===== config.mk =====
export PLATFORM = ihp-sg13g2
export DESIGN_NAME = onehot_counter_monitor
export DESIGN_NICKNAME = d
export VERILOG_FILES = /design/src/rtl/onehot_counter_monitor.sv
export SDC_FILE = /design/constraint.sdc
export NUM_CORES = 1
export LEC_CHECK = 0
export ABC_AREA = 1
export BUFFER_PORTS_ARGS = -buffer_cell sg13g2_buf_2
export CORE_MARGIN = 22
export CORE_UTILIZATION = 41
export DETAILED_ROUTE_END_ITERATION = 8
export SYNTH_ARGS = -nofsm -noshare
export SYNTH_HDL_FRONTEND = slang
export SYNTH_SLANG_ARGS = --single-unit

===== constraint.sdc =====
create_clock -name clk -period 2.6 [get_ports clk]
set_input_delay 0.52 -clock clk [delete_from_list [all_inputs] [get_ports clk]]
set_output_delay 0.52 -clock clk [all_outputs]
set_load 0.01 [all_outputs]

===== src/rtl/onehot_counter_monitor.sv =====
// Decoder and checker for a one-hot ring counter: registers the binary index, flags
// non-one-hot samples and out-of-sequence steps. Optional wrap flag: ONEHOT_MONITOR_WRAP_FLAG_EN.
module onehot_counter_monitor #(
   parameter int WIDTH    = 8,
   parameter int IDX_W    = $clog2(WIDTH),
   parameter int ERRCNT_W = 8
) (
   input  logic                clk,
   input  logic                rst,
   input  logic [WIDTH-1:0]    onehot_in,
   input  logic                enable_in,
   input  logic                clear_err,
   output logic [IDX_W-1:0]    index,
   output logic                index_valid,
   output logic                onehot_err,
   output logic                seq_err,
   output logic                locked,
   output logic                err_sticky,
   output logic [ERRCNT_W-1:0] err_count
`ifdef ONEHOT_MONITOR_WRAP_FLAG_EN
   ,
   output logic                wrap_pulse
`endif
);

   typedef enum logic [1:0] {ST_UNLOCKED, ST_LOCKED, ST_FAULT} state_t;

   state_t           state;
   logic [WIDTH-1:0] prev;
   logic             prev_en;
   logic [WIDTH-1:0] expected;
   logic [IDX_W-1:0] dec_idx;
   logic             valid;
   logic             seq_miss;
   logic             err_now;

   always_comb begin
      valid   = ($countones(onehot_in) == 1);
      dec_idx = '0;
      for (int i = 0; i < WIDTH; i++)
         if (onehot_in[i]) dec_idx = IDX_W'(i);
   end

   // The observed counter only moves on the cycle after its enable was high.
   always_comb begin
      expected = prev;
      if (prev_en) expected = prev[WIDTH-1] ? WIDTH'(1) : (prev << 1);
   end

   assign seq_miss = (state == ST_LOCKED) && valid && (onehot_in != expected);
   assign err_now  = !valid || seq_miss;

   always_ff @(posedge clk or posedge rst) begin
      if (rst) begin
         state       <= ST_UNLOCKED;
         prev        <= '0;
         prev_en     <= 1'b0;
         index       <= '0;
         index_valid <= 1'b0;
         onehot_err  <= 1'b0;
         seq_err     <= 1'b0;
         locked      <= 1'b0;
         err_sticky  <= 1'b0;
         err_count   <= '0;
`ifdef ONEHOT_MONITOR_WRAP_FLAG_EN
         wrap_pulse  <= 1'b0;
`endif
      end else begin
         index       <= valid ? dec_idx : '0;
         index_valid <= valid;
         onehot_err  <= !valid;
         prev_en     <= enable_in;
         seq_err     <= 1'b0;
`ifdef ONEHOT_MONITOR_WRAP_FLAG_EN
         wrap_pulse  <= 1'b0;
`endif
         if (clear_err) begin
            // Clear wins over any error detected this cycle.
            state      <= ST_UNLOCKED;
            locked     <= 1'b0;
            err_sticky <= 1'b0;
            err_count  <= '0;
         end else begin
            if (err_now) begin
               err_sticky <= 1'b1;
               if (err_count != '1) err_count <= err_count + ERRCNT_W'(1);
            end
            case (state)
               ST_UNLOCKED: if (valid) begin
                  state  <= ST_LOCKED;
                  locked <= 1'b1;
                  prev   <= onehot_in;
               end
               ST_LOCKED: begin
                  if (valid) prev <= onehot_in;
                  if (!valid || seq_miss) begin
                     state  <= ST_FAULT;
                     locked <= 1'b0;
                     seq_err <= seq_miss;
                  end
`ifdef ONEHOT_MONITOR_WRAP_FLAG_EN
                  else wrap_pulse <= prev_en && prev[WIDTH-1];
`endif
               end
               ST_FAULT: ;
               default: begin
                  state  <= ST_UNLOCKED;
                  locked <= 1'b0;
               end
            endcase
         end
      end
   end

endmodule


Word level (Yosys, flattened, before mapping)
Cells that the tools add are included.
Cells by class
  $add $sub $neg: 8
  equality and inequality tests: 8
  multiplexer cells: 26
  bitwise gates (word level): 1
  reduce and logical (&&, ||, !) cells: 11
Operators by type and width (number)
  $mux W8: 5
  $mux W3: 6
  $mux W1: 9
  $add A1 B1 Y2: 4
  $add A8 B1 Y8 const B: 1
  $mux W2: 4
  $ne A8 B8 Y1: 1
  $ne A8 B8 Y1 const B: 1
  $add A2 B2 Y3: 2
  $ne A3 B3 Y1 const B: 2
  $pmux W2 S3: 1
  $reduce_and A3 Y1: 2
  $add A3 B3 Y4: 1
  $eq A4 B1 Y1 const B: 1
  $reduce_bool A2 Y1: 2
  $pmux W1 S3: 1
  $eq A2 B1 Y1 const B: 1
  $eq A2 B2 Y1 const B: 1
  $logic_and A1 B1 Y1: 2
  $logic_not A2 Y1: 1
  $ne A2 B2 Y1 const B: 1
  $reduce_and A2 Y1: 1
  $reduce_or A2 Y1: 1
  $logic_not A1 Y1: 1
  other kinds (2): 2
Word-level totals
  flip-flop bits (word level): 27
  bits of input ports: 12
  output and inout bits: 16
  logic and storage cells: 64

Longest topological paths before layout
Gate-level depths: netlist of run 1.
  depth after elaboration: 10
  depth in mapped cells: 16

Worst setup path before layout of run 1
OpenSTA, ideal clock, no wires.
  kind: in2reg
  start: in onehot_in[0]
  end: reg prev[5]
  arrival time: 1.384 ns
  required time: 2.473 ns
  slack: 1.089 ns
  stages: 12
  path buffers: 1
  path through: xnor2_1 > nand2_2 > nor2_2 > nand2_1 > nand2_1 > nand3_1 > nor2b_2 > inv_4 > nor2_2 > nand2_2 > buf_8 > o21ai_1
Between the ends
  word-level cells in the longest chain between the ends: 5
Ends and longest elaborated chain
  start: declaration: line 10  | input logic [WIDTH-1:0] onehot_in,
  $add A1 B1 Y2 (not written as such): line 38  | valid = ($countones(onehot_in) == 1);
  $add A2 B2 Y3 (not written as such): line 38
  $add A3 B3 Y4 (not written as such): line 38
  $eq A4 B1 Y1: line 38
  net valid: line 33  | logic valid;
  $reduce_and A3 Y1 (no line)
  end signal: assignment: line 92  | prev <= onehot_in;
  end signal: assignment: line 95  | if (valid) prev <= onehot_in;
  end: declaration: line 29  | logic [WIDTH-1:0] prev;
The timed path passes the listed nets, and every way through them passes these cells.
A chain may end at the register's enable or synchronous reset.

Final worst setup path of run 1
  start: in onehot_in[0]
  end: reg err_count[4]
Between the ends
  word-level cells in the longest chain between the ends: 9
  elaborated cells on any way between the ends: 11
  those cells by class: add/sub (3); eq/ne (2); reduce/logical (6)
Ends and longest elaborated chain
  $add A1 B1 Y2 (not written as such) *: line 38
  $add A2 B2 Y3 (not written as such) *: line 38
  $add A3 B3 Y4 (not written as such) *: line 38
  $eq A4 B1 Y1 *: line 38
  net valid: line 33
  $logic_and A1 B1 Y1 (2 in a row): line 50  | assign seq_miss = (state == ST_LOCKED) && valid && (onehot_in != expected);
  $logic_or A1 B1 Y1 *: line 51  | assign err_now = !valid || seq_miss;
  $reduce_bool A2 Y1 (no line) *
  $reduce_and A2 Y1 (no line) *
  end signal: assignment: line 86  | if (err_count != '1) err_count <= err_count + ERRCNT_W'(1);
  end: declaration: line 19  | output logic [ERRCNT_W-1:0] err_count
Mark *: on every way through the listed nets, which the timed path passes. The rest lies on a longest branch.

==> results of run 1 <==
registers in the layout, indices dropped and copies added (netlist names):
name,flops
err_count,8
prev,8
prev_en,1
index,3
err_sticky,1
state,2
seq_err,1
onehot_err,1
index_valid,1
report_power, final:
part	switching [mW]	total, mW	internal (mW)
registers	0.0172	0.601	0.584
logic	0.0720	0.123	0.0514
clock network	0.0865	0.160	0.0735
total	0.176	0.885	0.709
stage by stage:
step | std cells | power (mW)
after floorplan | 217 | 0.6942
after global placement | 248 | 0.7314
after detailed placement | 248 | 0.7318
after CTS | 255 | 0.8915
after global routing | 255 | 0.9265
final | 255 | 0.8851
cells by family after synthesis:
| logic type | share of synthesized area, % |
|---|---|
| compound gates | 7.563 |
| xor+xnor | 1.034 |
| buf+inv | 6.464 |
| flops | 45.38 |
| simple gates | 39.56 |
layout make-up:
| cell class | count | area, um2 | area share, % |
|---|---|---|---|
| clock inverters | 2 | 10.89 | 0.3468 |
| repair buffers | 35 | 303.0 | 9.653 |
| clock buffers | 5 | 72.58 | 2.312 |
| flip-flops and latches | 26 | 1274 | 40.58 |
| multi-input cells | 165 | 1352 | 43.06 |
| inverters | 22 | 127.0 | 4.046 |
worst min-delay path: stages, from the launching register on:
cell and delay [ps]:
dfrbpq_1 190, inv_1 30, a21oi_1 60
final timing paths:
kind | slack [ps] | endpoint | start
setup / recovery | 900 | err_count[4] | onehot_in[0]
setup reg to reg | 910 | err_count[4] | prev_en
min in group asynchronous | 620 | err_count[1] | rst
hold / removal | 310 | err_sticky | err_sticky
max in group asynchronous | 1490 | seq_err | rst
hold reg to reg | 310 | err_sticky | err_sticky
layout by cell type, fill, tap and decap left out:
cell,count
buf_2,27
nor2b_2,1
nand2_1,72
o21ai_1,12
nor3_1,7
nor2b_1,5
xnor2_1,2
nand2b_1,6
inv_2,1
nor2_1,25
nand2_2,4
inv_1,22
buf_4,5
buf_1,8
dfrbpq_1,26
nor2_2,3
a21o_1,1
inv_4,1
nand3_1,17
a21oi_1,10
metal layers:
metal / vias to the layer above / wire length [um] / GRT usage (%)
Metal5: - / 0 / 0
Metal2: 615 / 2631 / 11.16
Metal3: 13 / 2357 / 7.556
Metal4: 0 / 67 / 0.1187
Metal1: 776 / - / -
==> impl_metrics.yaml, run 1 <==
setup_path:
  crit_family: "simple AND/OR/NAND/NOR gates"
  endpoint_kind: "register"
  crit_slowest_cell: "nand3_1"
  required_ps: 2680
  crit_buf_inv: 1
  path_depth: 12
  reg2regPathDepth: 15
  max_stage_delay_ps: 310
  cpMostUsedCell: "nand2_1"
  cp-start-kind: "input pin"
  cp_max_fo: 8
  path_cells: "buf_2 -> xnor2_1 -> nand2_2 -> nor2_2 -> nand2_1 -> nand2_1 -> nand3_1 -> nor2b_2 -> nand3_1 -> nand2_2 -> nand2_1 -> nand2_1"
  crit_type: "input pin to register"
  arrival_ps: 1790
timing:
  slew_headroom_pct: 87.24
  min_period_ps: 1705
  slew_viol_final: 0
  finalSetupViolations: 0
  fmax_mhz: 586.6
  fin_tns_setup_ps: 0
  rsz0062_at_grt: "false"
  hold_ws_ps: 305.9
  final_hold_viol_count: 0
  post-route-period-util_pct: 65.57
  max_slew.worst_pin.slew_ps: 319.9
  drv_fanout: 0
  fin_worst_skew_ps: 1.476
  final.setup.worst_slack_ps: 895.2
floorplanning:
  core_area_mm2: 0.006554
  taps: 0
  rows: 21
  dieArea_mm2: 0.01606
  start_util_pct: 42.83
  die_w_um: 126.7
  io_pins: 28
  die_h_um: 126.7
place:
  port_buffers: 27
  post_dp_cell_area_mm2: 0.003055
  dpl_worst_slack_ps: 703.2
  place_congestion: 0.4915
  dp_hpwl_um: 3963
final_layout:
  n_antenna_cell: 0
  fin_area_mm2: 0.003139
  utilization_pct: 47.90
  fillers: 433
  drive_gt1_share_pct: 16.47
  area_growth_pct: 11.83
  fin_nets: 267
global_routing:
  grt_pass1_vias: 1446
  grt-ovfl-total: 0
  grt_pass1_wl_um: 8215
  grt_use_total_pct: 4.594
  antenna_found_initial: 0
  grt_max_degree: 9
route:
  vias: 1404
  viasPerCell: 5.506
  drt_first_iter_violations: 94
  drt_first_pass_iters: 4
  postRouteAntennaNets: 0
  wl_per_cell_um: 19.83
  wl_um: 5057
  drcViolationCount: 0
synthesis:
  synthTopCellsByCount: "nand2_1, dfrbpq_1, nor2_1, inv_1, nand3_1"
  yosysWarnings: 1
  yosysSeqAreaShare_pct: 45.38
  synth_ff_type: "dfrbpq_1"
  ys_top_cells_by_area: "dfrbpq_1, nand2_1, nor2_1"
  synth.distinct_cells: 21
  syn_nets: 229
  synth_area_leader_cell: "dfrbpq_1"
  syn_inst: 217
  yosysMostFrequentCell: "nand2_1"
  synth-seq-cells: 26
  syn_area_per_cell_um2: 12.93
  synth_area_mm2: 0.002807
  synth_top_area_share_pct: 45.38
cts:
  clock_sinks: 26
  numCtsBuffers: 5
  clk-insertion-delay-late_ps: 200
  cts-resized-gates: 0
  post-cts-setup-buffers: 0
  clk_pin_slew_ps: 50
  cts_tree: "done"
  cts_buffer_depth: 2
  h-tree-depth: 2
  cts_hold_buf: 0
  cts-root-buf: "buf_4"
outcome:
  status: "finished, final reports clean"
hold_path:
  worstHoldPathCells: 2
  hp-class: "register to register"
pwr:
  vdd_drop_max_mv: 3.485
  p_leak_nw: 218.4
  pwr_density_cell_mw_per_mm2: 282.0
job:
  maxCapViolations: 0
(Power assumes the default switching activity.)
==> run 2, diff against run 1 <==
==> constraint.sdc (replaced) <==
create_clock -name clk -period 1.4 [get_ports clk]
set_input_delay 0.28 -clock clk [delete_from_list [all_inputs] [get_ports clk]]
set_output_delay 0.28 -clock clk [all_outputs]
set_load 0.01 [all_outputs]
==> impl_metrics.yaml, run 2 (same netlist as run 1, synthesis figures left out) <==
outcome:
  status: "finished, final reports clean"
cts:
  clock_sinks: 26
  cts_buffer_depth: 2
  clk_pin_slew_ps: 50
  cts-root-buf: "buf_4"
  h-tree-depth: 2
  clk-insertion-delay-late_ps: 200
  numCtsBuffers: 5
  cts_tree: "done"
timing:
  slew_viol_final: 0
  max_slew.worst_pin.slew_ps: 227.1
  finalSetupViolations: 0
  fmax_mhz: 759.8
  fin_worst_skew_ps: 3.604
  drv_fanout: 0
  slew_headroom_pct: 90.94
  min_period_ps: 1316
  rsz0062_at_grt: "true"
  final_hold_viol_count: 0
  hold_ws_ps: 166.2
  post-route-period-util_pct: 94.01
  final.setup.worst_slack_ps: 83.82
pwr:
  p_sw_mw: 0.3584
  vdd_drop_max_mv: 5.041
  switching_share_pct: 21.11
  p_comb_share_pct: 15.8
  intPower_mw: 1.340
  power_mw: 1.698
  power.share.clock_pct: 18.0
  p_leak_nw: 207.8
  power_frac_seq_pct: 66.3
  pwr_density_cell_mw_per_mm2: 496.0
global_routing:
  grt_use_total_pct: 4.965
  grt_pass1_wl_um: 8863
  grt-ovfl-total: 0
  grt_pass1_vias: 1586
  antenna_found_initial: 0
  grt_max_degree: 9
route:
  vias: 1499
  drt_first_pass_iters: 4
  postRouteAntennaNets: 0
  drcViolationCount: 0
  wl_per_cell_um: 19.80
  wl_um: 5505
  viasPerCell: 5.392
  drt_first_iter_violations: 84
setup_path:
  path_cells: "buf_8 -> nand2_1 -> nand2_1 -> nor2_1 -> nor2_2 -> nand2_2 -> nor2_2 -> nand2_2 -> nand2_2 -> nand3_1 -> nand2_2 -> nand2_1 -> nand2_1"
  cp-start-kind: "register"
  reg2regPathDepth: 13
  cp_max_fo: 8
  crit_slowest_cell: "dfrbpq_2"
  endpoint_kind: "register"
  required_ps: 1480
  arrival_ps: 1400
  max_stage_delay_ps: 270
  crit_type: "register to register"
floorplanning:
  io_pins: 28
  die_w_um: 126.7
  core_area_mm2: 0.006554
  taps: 0
  rows: 21
  dieArea_mm2: 0.01606
  start_util_pct: 42.83
  die_h_um: 126.7
place:
  dpl_worst_slack_ps: -43.34
  post_dp_cell_area_mm2: 0.003221
  dp_hpwl_um: 4231
  place_congestion: 0.4908
  port_buffers: 27
final_layout:
  layout_commonest_cell: "nand2_1"
  final_cell_mix: "nand2_1, buf_2, buf_1, dfrbpq_1, inv_1"
  fin_area_mm2: 0.003424
  regArea_mm2: 0.001279
  fin_nets: 290
  area_growth_pct: 21.98
  n_antenna_cell: 0
  drive_gt1_share_pct: 25.18
  reg_top3: "err_count (8), prev (8), index (3)"
  multi_input_area_mm2: 0.001419
  fillers: 404
hold_path:
  hp-class: "input pin to register"
  worstHoldPathCells: 1
job:
  maxCapViolations: 0
run 2: cell count changes in the layout (fill, tap and decap cells not counted), sizes merged:
cell,delta
buf,+23
run 2: repair_timing:
item | CTS | global route
hold endpoints to repair | 0 | 0
hold buffers | 0 | 0
cloned | 0 | 0
gates resized for setup | 1 | 25
setup buffers | 0 | 3
pin swaps | 0 | 4
endpoints found under the setup margin | 7 | 11
run 2: worst paths after layout:
kind	to	slack, ps	from
max in group asynchronous	index[1]	740	rst
setup / recovery	err_count[3]	80	prev_en
setup reg to reg	err_count[3]	80	prev_en
hold reg to reg	err_sticky	300	err_sticky
min in group asynchronous	err_count[6]	360	rst
hold / removal	prev_en	170	enable_in
run 2: per-layer routing:
metal / GRT usage [%] / routed length (um) / part of all wire (%) / vias up
Metal1: - / - / - / 826
Metal2: 12.46 / 2961 / 54 / 659
Metal3: 7.959 / 2508 / 46 / 14
Metal4: 0 / 35 / 0.64 / 0
Metal5: 0 / 0 / 0 / -
run 2: worst max-delay path, delay by kind of cell, from the launching register on:
kind,cells,cell delay [ps]
buffers and inverters,1,110
and+or+nand+nor,12,830
DFF,1,270
run 2: cell type report:
| type | count | share of cell area [%] |
|---|---|---|
| Clock buffer | 5 | 2.120 |
| Clock inverter | 2 | 0.3180 |
| Inverter | 22 | 3.975 |
| Multi-Input combinational cell | 165 | 41.44 |
| Sequential cell | 26 | 37.36 |
| Timing Repair Buffer | 58 | 14.79 |
run 2: power groups by stage:
stage          sequential, mW  clock (mW)  combinational, mW
2_1_floorplan            1.12           0              0.166
6_report                 1.13       0.305              0.268
4_1_cts                  1.12       0.317              0.238
3_5_place_dp             1.13           0              0.236
5_1_grt                  1.13       0.341              0.303
3_3_place_gp             1.13           0              0.234
run 2: per-stage QoR:
stage | TNS, ps | utilization, % | cells
2_1_floorplan | 0 | - | 217
3_3_place_gp | 0 | 49.14 | 268
3_5_place_dp | -232.7 | 49.14 | 268
4_1_cts | 0 | 50.44 | 275
5_1_grt | -250.8 | 52.24 | 278
6_report | 0 | 52.24 | 278
==> run 3, diff against run 2 <==
--- a/config.mk
+++ b/config.mk
@@ -7,9 +7,12 @@
 export LEC_CHECK = 0
 export ABC_AREA = 1
 export BUFFER_PORTS_ARGS = -buffer_cell sg13g2_buf_2
+export CELL_PAD_IN_SITES_DETAIL_PLACEMENT = 2
+export CELL_PAD_IN_SITES_GLOBAL_PLACEMENT = 2
 export CORE_MARGIN = 22
-export CORE_UTILIZATION = 41
+export CORE_UTILIZATION = 31
 export DETAILED_ROUTE_END_ITERATION = 8
+export PLACE_DENSITY = 0.83
 export SYNTH_ARGS = -nofsm -noshare
 export SYNTH_HDL_FRONTEND = slang
 export SYNTH_SLANG_ARGS = --single-unit
==> impl_metrics.yaml, run 3 (same netlist as run 1, synthesis figures left out) <==
floorplanning:
  die_h_um: 139.2
  taps: 0
  io_pins: 28
  core_area_mm2: 0.008622
  rows: 24
  die_w_um: 139.2
  dieArea_mm2: 0.01936
  start_util_pct: 32.55
cts:
  clk_pin_slew_ps: 50
  cts_tree: "done"
  h-tree-depth: 2
  clock_sinks: 26
  cts_buffer_depth: 2
  cts-root-buf: "buf_4"
  numCtsBuffers: 5
  clk-insertion-delay-late_ps: 200
  cts_hold_buf: 0
hold_path:
  hold_start: "enable_in"
  hp-class: "input pin to register"
place:
  port_buffers: 27
  dp_hpwl_um: 5466
  place_congestion: 0.4961
setup_path:
  r2r_start: "prev_en"
  cpMostUsedCell: "nand2_2"
  r2r_setup_slack_ps: 60
  crit_type: "register to register"
  crit_slowest_cell: "dfrbpq_2"
  required_ps: 1490
  endpoint_kind: "register"
  arrival_ps: 1430
  cp-start-kind: "register"
  worstSetupStartpoint: "prev_en"
  path_cells: "buf_1 -> nand2_1 -> nand2_2 -> nand2_2 -> nor2_2 -> nor2_2 -> nand2_2 -> nor2_2 -> nand2_2 -> nand2_2 -> nand3_1 -> buf_4 -> nand2_2 -> nand2_1 -> nand2_1"
  cp_max_fo: 7
  max_stage_delay_ps: 230
route:
  viasPerCell: 5.428
  drt_first_iter_violations: 80
  wl_per_cell_um: 25.15
  vias: 1509
  drcViolationCount: 0
  wl_um: 6993
  postRouteAntennaNets: 0
  wl_metal2_um: 4157
  drt_first_pass_iters: 4
  route.metal4.wl_um: 65
  wl_metal3_um: 2770
global_routing:
  grt_use_total_pct: 4.959
  grt_pass1_wl_um: 10810
  grt_max_degree: 9
  antenna_found_initial: 0
  grt_pass1_vias: 1706
  grt-ovfl-total: 0
outcome:
  status: "finished, final reports clean"
final_layout:
  layout_commonest_cell: "nand2_1"
  area_growth_pct: 27.34
  fillers: 616
  reg_top3: "err_count (8), prev (8), index (3)"
  n_antenna_cell: 0
  drive_gt1_share_pct: 29.86
  utilization_pct: 41.46
  fin_nets: 290
  final_cell_mix: "nand2_1, buf_2, nand2_2, buf_1, dfrbpq_1"
timing:
  fmax_mhz: 747.3
  fin_worst_skew_ps: 7.600
  rsz0062_at_grt: "true"
  max_slew.worst_pin.slew_ps: 250.8
  slew_headroom_pct: 90.00
  post-route-period-util_pct: 95.58
  slew_viol_final: 0
  drv_fanout: 0
  final_hold_viol_count: 0
  finalSetupViolations: 0
  min_period_ps: 1338
pwr:
  vdd_drop_max_mv: 3.332
  pwr_density_cell_mw_per_mm2: 485.8
  power_mw: 1.737
  p_leak_nw: 324.0
job:
  maxCapViolations: 0
[run 3: power by group]
group	switching, mW	internal [mW]
Combinational	0.172	0.127
Clock	0.176	0.137
Sequential	0.0376	1.09
Total	0.385	1.35
[run 3: layout make-up]
cell class	count	area, um2	area share [%]
sequential	26	1279	35.79
inverter	22	137.9	3.858
clock buffer	5	72.58	2.030
multi-input combinational	165	1459	40.81
clock inverter	2	10.89	0.3046
timing repair buffer	58	615.1	17.21
[run 3: timing repair]
item                                    CTS  global route
setup buffers                             0             3
hold endpoints to repair                  0             0
endpoints found under the setup margin   11            14
pin swaps                                 0            10
gates resized for setup                   5            41
[run 3: critical path, delay by kind of cell, from the launching register on]
kind                   cells  cell delay [ps]
DFF                        1              230
buffers and inverters      2              190
and+or+nand+nor           13              780
[run 3: path summary, 6_finish.rpt]
kind | end | cells past startpoint
worst max register to register | err_count[5] | 15
worst max-delay path | err_count[5] | 15
max in group asynchronous | prev[6] | 3
min in group asynchronous | err_count[6] | 2
worst min register to register | prev[5] | 2
worst min-delay path | prev_en | 1
[run 3: layer usage]
metal / part of all wire (%) / global-route usage [%] / vias to the layer above
Metal1: - / - / 827
Metal2: 59 / 13.73 / 668
Metal3: 40 / 6.969 / 14
Metal4: 0.93 / 0 / 0
Metal5: 0 / 0 / -
[run 3: through the flow]
step                      TNS, ps  setup slack, ps  instances  instance area (um2)  hold WS [ps]
after floorplan                 0            129.2        217                 2807         274.5
after global placement     -10.47           -4.528        268                 3226         281.2
after detailed placement    -1609           -107.1        268                 3226         301.5
after CTS                       0            18.92        275                 3322         165.7
after global routing       -375.2           -49.58        278                 3574         155.6
final                           0            61.87        278                 3574         169.7
